<file path="src/rtl/control_unit.sv">
// control_unit: multicycle controller for the 8-bit CPU datapath.
// Sequences fetch/decode, register ALU ops, LDM/STM through TR, and jumps.
`default_nettype none

module control_unit (
    input  logic       clk,
    input  logic       rst,
    input  logic [3:0] IrToCU,
    input  logic [4:0] DiToCU,
    input  logic [2:0] CznToCU,
    output logic       pcInc,
    output logic       pcLoadEn,
    output logic       diLoadEn,
    output logic       irWriteEn,
    output logic       trWriteEn,
    output logic       reg1Or2,
    output logic       PcOrTR,
    output logic       regOrMem,
    output logic       RegBOr0,
    output logic       RegAOr0,
    output logic       bRegWriteEn,
    output logic       aRegWriteEn,
    output logic       aluResWriteEn,
    output logic       ldCZN,
    output logic       accumulatorWriteEn,
    output logic       memoryReadEn,
    output logic       memoryWriteEn,
    output logic [1:0] aluOpControl,
    output logic [3:0] stateOut
);

    typedef enum logic [3:0] {
        FETCH   = 4'd0,
        DECODE  = 4'd1,
        RD_B    = 4'd2,
        RD_A    = 4'd3,
        EXEC    = 4'd4,
        WB      = 4'd5,
        LD_MEM  = 4'd6,
        LD_PASS = 4'd7,
        ST_B    = 4'd8,
        ST_PASS = 4'd9,
        ST_MEM  = 4'd10,
        JUMP    = 4'd11
    } state_t;

    state_t state;
    state_t next_state;

    // The register fields in DI are consumed by the datapath, not by the controller.
    logic unused_di;
    assign unused_di = ^DiToCU;

    logic [2:0] opcode;
    assign opcode = IrToCU[3:1];

    always_ff @(posedge clk or negedge rst) begin
        if (!rst) begin
            state <= FETCH;
        end else begin
            state <= next_state;
        end
    end

    assign stateOut = state;

    always_comb begin
        next_state = FETCH;
        case (state)
            FETCH:   next_state = DECODE;
            DECODE: begin
                case (opcode)
                    3'b000:  next_state = LD_MEM;
                    3'b001:  next_state = ST_B;
                    3'b010:  next_state = JUMP;
                    3'b011:  next_state = CznToCU[1] ? JUMP : FETCH;
                    3'b100:  next_state = CznToCU[0] ? JUMP : FETCH;
                    3'b101:  next_state = CznToCU[2] ? JUMP : FETCH;
                    default: next_state = RD_B;
                endcase
            end
            RD_B:    next_state = RD_A;
            RD_A:    next_state = EXEC;
            EXEC:    next_state = WB;
            WB:      next_state = FETCH;
            LD_MEM:  next_state = LD_PASS;
            LD_PASS: next_state = WB;
            ST_B:    next_state = ST_PASS;
            ST_PASS: next_state = ST_MEM;
            ST_MEM:  next_state = FETCH;
            JUMP:    next_state = FETCH;
            default: next_state = FETCH;
        endcase
    end

    // Outputs are decoded from the current state and forced low while reset is held,
    // so an abandoned instruction cannot issue a write after the reset edge.
    always_comb begin
        pcInc              = 1'b0;
        pcLoadEn           = 1'b0;
        diLoadEn           = 1'b0;
        irWriteEn          = 1'b0;
        trWriteEn          = 1'b0;
        reg1Or2            = 1'b0;
        PcOrTR             = 1'b0;
        regOrMem           = 1'b0;
        RegBOr0            = 1'b0;
        RegAOr0            = 1'b0;
        bRegWriteEn        = 1'b0;
        aRegWriteEn        = 1'b0;
        aluResWriteEn      = 1'b0;
        ldCZN              = 1'b0;
        accumulatorWriteEn = 1'b0;
        memoryReadEn       = 1'b0;
        memoryWriteEn      = 1'b0;
        aluOpControl       = 2'b00;
        if (rst) begin
            case (state)
                FETCH: begin
                    PcOrTR       = 1'b1;
                    memoryReadEn = 1'b1;
                    irWriteEn    = 1'b1;
                    pcInc        = 1'b1;
                end
                DECODE: begin
                    if (IrToCU[3:2] == 2'b11) begin
                        diLoadEn = 1'b1;
                    end else begin
                        PcOrTR       = 1'b1;
                        memoryReadEn = 1'b1;
                        trWriteEn    = 1'b1;
                        pcInc        = 1'b1;
                    end
                end
                RD_B: begin
                    regOrMem    = 1'b1;
                    bRegWriteEn = 1'b1;
                end
                RD_A: begin
                    reg1Or2     = 1'b1;
                    aRegWriteEn = 1'b1;
                end
                EXEC: begin
                    aluOpControl  = IrToCU[1:0];
                    aluResWriteEn = 1'b1;
                    ldCZN         = 1'b1;
                end
                WB: begin
                    accumulatorWriteEn = 1'b1;
                end
                LD_MEM: begin
                    memoryReadEn = 1'b1;
                    bRegWriteEn  = 1'b1;
                end
                LD_PASS: begin
                    RegAOr0       = 1'b1;
                    aluResWriteEn = 1'b1;
                    ldCZN         = 1'b1;
                end
                ST_B: begin
                    regOrMem    = 1'b1;
                    bRegWriteEn = 1'b1;
                end
                ST_PASS: begin
                    RegAOr0       = 1'b1;
                    aluResWriteEn = 1'b1;
                end
                ST_MEM: begin
                    memoryWriteEn = 1'b1;
                end
                JUMP: begin
                    pcLoadEn = 1'b1;
                end
                default: begin
                end
            endcase
        end
    end

endmodule

`default_nettype wire

</file>
<file path="config.mk">
export PLATFORM = asap7
export DESIGN_NAME = control_unit
export DESIGN_NICKNAME = d
export VERILOG_FILES = /design/src/rtl/control_unit.sv
export SDC_FILE = /design/constraint.sdc
export NUM_CORES = 1
export LEC_CHECK = 0
export BUFFER_PORTS_ARGS = -buffer_cell BUFx2_ASAP7_75t_R
export CAP_MARGIN = 30
export CELL_PAD_IN_SITES_DETAIL_PLACEMENT = 1
export CELL_PAD_IN_SITES_GLOBAL_PLACEMENT = 2
export CORE_UTILIZATION = 22
export CORNER = TC
export CTS_CLUSTER_DIAMETER = 25
export DETAILED_ROUTE_END_ITERATION = 6
export PLACE_DENSITY_LB_ADDON = 0.05
export REMOVE_ABC_BUFFERS = 1
export SYNTH_ARGS = -nofsm -noshare
export SYNTH_HDL_FRONTEND = slang
export SYNTH_SLANG_ARGS = --single-unit
</file>
<file path="constraint.sdc">
# times in ps, capacitances in fF
create_clock -name clk -period 270 [get_ports clk]
set_input_delay 54 -clock clk [delete_from_list [all_inputs] [get_ports clk]]
set_output_delay 54 -clock clk [all_outputs]
set_load 2 [all_outputs]
</file>
# [Yosys cells after proc, flatten, opt, wreduce, memory -nomap -nowiden]
# Cells that the tools add are included.
[op_classes] n_eq_ne=17 muxes=37 reduce_logical=8
[ops] cell="$pmux 4 s8" count=1
[ops] cell="$mux 1" count=28
[ops] cell="$pmux 4 s6" count=1
[ops] cell="$eq 4x3->1 const B" count=4
[ops] cell="$eq 4x4->1 const B" count=4
[ops] cell="$mux 4" count=3
[ops] cell="$eq 4x2->1 const B" count=2
[ops] cell="$reduce_or 2->1" count=4
[ops] cell="$eq 3x2->1 const B" count=2
[ops] cell="$eq 3x3->1 const B" count=2
[ops] cell="$reduce_or 3->1" count=2
[ops] cell="$eq 4x1->1 const B" count=1
[ops] cell="$logic_not 4->1" count=1
[ops] cell="$mux 2" count=2
[ops] cell="$pmux 1 s2" count=2
[ops] cell="$eq 3x1->1 const B" count=1
[ops] cell="$logic_not 3->1" count=1
[ops] cell="$eq 2x2->1 const B" count=1
[totals] regBits=4 in_bits=14 out_inout_bits=23

# [Logic depth before layout (Yosys ltp)]
[logic_depth] word_depth=4 depth_mapped=6 mapped_depth_nobuf=4

# [Least setup slack after synthesis]
# No wires, ideal clock.
[synth_path] kind="register to output" from="reg state[1], in the netlist stateOut[1]" to="out pcInc" t_arrival_ps=231.7 required_ps=216.0 setup_slack_ps=-15.7 stages_incl_launch_ff=6 path_cell_list="DFFASRHQNx1 AND2x4 AND3x4 AND3x4 OR2x4 BUFx2"
[synth_via] elab_chain_len=3 word_cells_on_any_way=4 classes_between="eq/ne (1); mux (2); reduce/logical (1)"
[synth_lines] element="start, declared" line="47" source="state_t state;"
[synth_lines] element="start signal, assigned" line="61" source="state <= next_state;"
[synth_lines] element="$eq 4x1->1 / $logic_not 4->1 (equally long branches)"
[synth_lines] element="$pmux 1 s2 (*)"
[synth_lines] element="$mux 1 (*)"
[synth_lines] element="end, declared" line="11" source="output logic pcInc,"
# Mark *: on every way between the ends. The rest lies on a longest branch, timed or not.

# [Worst setup path after layout]
[layout_path] from="reg state[1], in the netlist stateOut[1]" to="out aluResWriteEn"
[layout_via] elab_chain_len=4 word_cells_on_any_way=6 classes_between="eq/ne (3); mux (2); reduce/logical (1)"
[layout_lines] element="$eq 4x4->1 / $eq 4x3->1 (equally long branches)" line="118" source="case (state)"
[layout_lines] element="$reduce_or 3->1 (no line) (*)"
[layout_lines] element="$mux 1 (*)" line="118"
[layout_lines] element="$mux 1 (*)" line="117" source="if (rst) begin"
[layout_lines] element="end, declared" line="23" source="output logic aluResWriteEn,"
# Marks and branches as above.

==> results.sh <==
export IMPL_yosys_top_cells_area="DFFASRHQNx1 19%, AND3x1 10%, AO21x1 6.7%, OA211x2 6.0%, AND2x2 5.6%"
export IMPL_die_area_um2=63.4
export IMPL_grt_total_usage=0.0439
export IMPL_clock_latency_ps=34
export IMPL_seqPwrFrac=0.121
export IMPL_netlist_area_um2=7.82
export IMPL_period_needed_ps=285
export IMPL_m2Wirelength_um=81
export IMPL_cts_buffers=3
export IMPL_violations="setup timing"
export IMPL_via_per_inst=4.83
export IMPL_power_switching_uw=114
export IMPL_syn_avg_cell_area_um2=0.113
export IMPL_syn_to_final_growth_pct=67.0
export IMPL_crit_chain="BUFx3 > INVx4 > AND3x1 > OA211x2 > AO21x2 > BUFx3"
export IMPL_grt_first_pass_wirelength_um=344
export IMPL_cellLeakagePower_uw=0.0132
export IMPL_netlist_top_cells_count="9 x AND3x1, 6 x AO21x1, 6 x INVx1, 5 x AND2x2"
export IMPL_final_setup_worst_slack_ps=-14.9
export IMPL_nFillCells=244
export IMPL_routedWlPerCell_um=1.37
export IMPL_cp_top_family="flip-flops"
export IMPL_tns_ps=-112
export IMPL_ff_latch_area_um2=1.52
export IMPL_worstHoldPathType="in2async"
export IMPL_skew_ps=1.52
export IMPL_io_buffers=30
export IMPL_yosysWarnings=1
export IMPL_rsz0062_at_grt="yes"
export IMPL_path_max_fanout=5
export IMPL_grt_ovfl_total=0
export IMPL_drive_gt1_frac=0.667
export IMPL_multiInputGateArea_um2=5.04
export IMPL_p_sw_frac=0.383
export IMPL_worstSetupPathType="reg2out"
export IMPL_syn_inst=69
export IMPL_max_stage_delay_ps=60
export IMPL_yosys_area_top_type="DFFASRHQNx1"
export IMPL_p_per_area_mw_per_mm2=22800
export IMPL_vdd_ir_drop_worst_uv=9160
export IMPL_synth_ff_type="DFFASRHQNx1"
export IMPL_endpoint_kind="output port"
export IMPL_postRouteAntennaNets=0
export IMPL_post_route_drc_count=0
export IMPL_yosys_area_top_type_share=0.194
export IMPL_die_width_um=7.96
export IMPL_htreeDepth=1
export IMPL_dp_hpwl_um=179
export IMPL_crit_path_start_kind="register"
export IMPL_layout_nets=130
export IMPL_pwr_share_comb=0.820
export IMPL_seq_area_frac_synth=0.194
export IMPL_grt_max_degree=14
export IMPL_intPower_uw=183
export IMPL_start_util=0.234
export IMPL_status="finished, violations left"
export IMPL_power_frac_clock=0.059
export IMPL_routabilityCongestion=0.471
export IMPL_cts_root_buffer="BUFx2"
export IMPL_die_h_um=7.96
export IMPL_diodes=0
export IMPL_grt_pass1_vias=843
export IMPL_synth_most_common_cell="AND3x1"
export IMPL_report_final_slew_viol_count=0
export IMPL_cts_hold_repair_buffers=0
export IMPL_rows=21
export IMPL_cts_tree="done"
export IMPL_dr_wl_m4_um=18
export IMPL_ys_seq_elements=4
export IMPL_crit_slowest_cell="DFFASRHQNx1"
export IMPL_cts_buffer_depth=2
export IMPL_slew_limit_headroom=0.827
export IMPL_routed_wl_um=213
export IMPL_min_period_over_period=1.06
export IMPL_vias=754
export IMPL_dr_max_layer_used="M5"
export IMPL_coreArea_um2=33.4
export IMPL_hold_viol_final=0
export IMPL_drtIter0Drc=13
export IMPL_ys_types=30
export IMPL_crit_buf_inv=3
export IMPL_largest_register_ffs=4
export IMPL_clk_pin_slew_ps=10
export IMPL_tightest_slew_ps=55.4
export IMPL_dr_pass1_iters=2
export IMPL_cp_required_ps=216
export IMPL_dr_wl_m3_um=99
export IMPL_async_flop_share=1.00
export IMPL_io_pin_count=37
export IMPL_maxCapViolations=0
export IMPL_clock_sinks=4
export IMPL_max_freq_mhz=3510
export IMPL_pre_cts_ws_ps=10.8
export IMPL_worstPathArrival_ps=231
export IMPL_finalSetupViolations=12
export IMPL_cp_common_cell="BUFx3"
[worst paths after layout]
| kind | startpoint | to | slack, ps | cells past startpoint |
|---|---|---|---|---|
| setup / recovery | stateOut[1] | aluResWriteEn | -15 | 6 |
| hold / removal | rst | stateOut[2] | 32 | 2 |
| setup reg to reg | stateOut[0] | stateOut[1] | 30 | 6 |
| hold reg to reg | stateOut[3] | stateOut[3] | 114 | 4 |
| max in group asynchronous | rst | stateOut[3] | 220 | 2 |
| min in group clk | IrToCU[1] | stateOut[2] | 62 | 3 |
[per-stage QoR]
stage | cells | power (µW) | instance area, µm² | hold WS [ps] | util
global placement | 144 | 229 | 11.3 | 66.8 | 0.340
CTS | 155 | 296 | 12.9 | 31.6 | 0.388
floorplan | 64 | 162 | 7.12 | 32.8 | -
detailed placement | 144 | 229 | 11.3 | 67.1 | 0.340
global route | 156 | 311 | 13.0 | 31.6 | 0.391
finish | 156 | 297 | 13.0 | 32.4 | 0.391
[placed cells by master, fill, tap and decap left out]
master / count
AND2x2: 3
AND2x4: 3
AND3x1: 8
AND3x2: 1
AND3x4: 2
AND4x1: 1
AND4x2: 1
AND5x1: 1
AO21x1: 6
AO21x2: 2
AO221x1: 1
AO222x2: 1
AO32x1: 1
BUFx2: 21
BUFx3: 22
BUFx6f: 7
DFFASRHQNx1: 4
INVx1: 6
INVx2: 1
INVx3: 1
INVx4: 2
NAND2x1: 3
NOR2x1: 1
OA211x2: 4
OR2x2: 1
OR2x6: 2
OR3x1: 1
OR5x2: 1
TIEHIx1: 4
TIELOx1: 1
XNOR2x2: 1
[logic make-up (layout without fill, tap and decap cells)]
logic type	count (synthesis)	in the layout	share of synthesized area
AND/OR/NAND/NOR	29	29	0.392
flip-flops	4	4	0.194
other	2	5	0.0112
buffers and inverters	18	60	0.174
AO/OA/AOI/OAI	15	15	0.209
XOR/XNOR	1	1	0.0205
[routing by layer]
metal	up-vias	GRT usage
M5	0	0.0191
M6	0	0
M1	320	-
M3	37	0.0919
M4	15	0.0219
M2	382	0.0816
M7	-	0
[worst reg2reg max path, stage by stage, from the launching register on]
cell and delay (ps):
DFFASRHQNx1 76, BUFx3 34, BUFx3 20, BUFx3 18
BUFx3 19, AO222x2 42, AO21x2 26
[timing repair]
action,CTS,global route
setup endpoints to repair,16,16
resized for setup,26,2
setup buffers,8,1
pin swaps,8,4
[layout make-up]
| type | instances | area share |
|---|---|---|
| multi-input combinational | 45 | 0.387 |
| inverter | 10 | 0.0436 |
| clock buffer | 3 | 0.0168 |
| timing repair buffer | 47 | 0.326 |
| tie | 5 | 0.0168 |
| sequential | 4 | 0.116 |
| tap | 42 | 0.0939 |
[power groups by stage]
stage	sequential (µW)	combinational (µW)	clock, µW
3_3_place_gp	35.8	193	0
5_1_grt	36.6	255	18.9
2_1_floorplan	48.3	114	0
6_report	35.9	244	17.6
3_5_place_dp	35.9	193	0
4_1_cts	36.0	242	17.9
No activity file was read; power rests on OpenSTA's default activity.
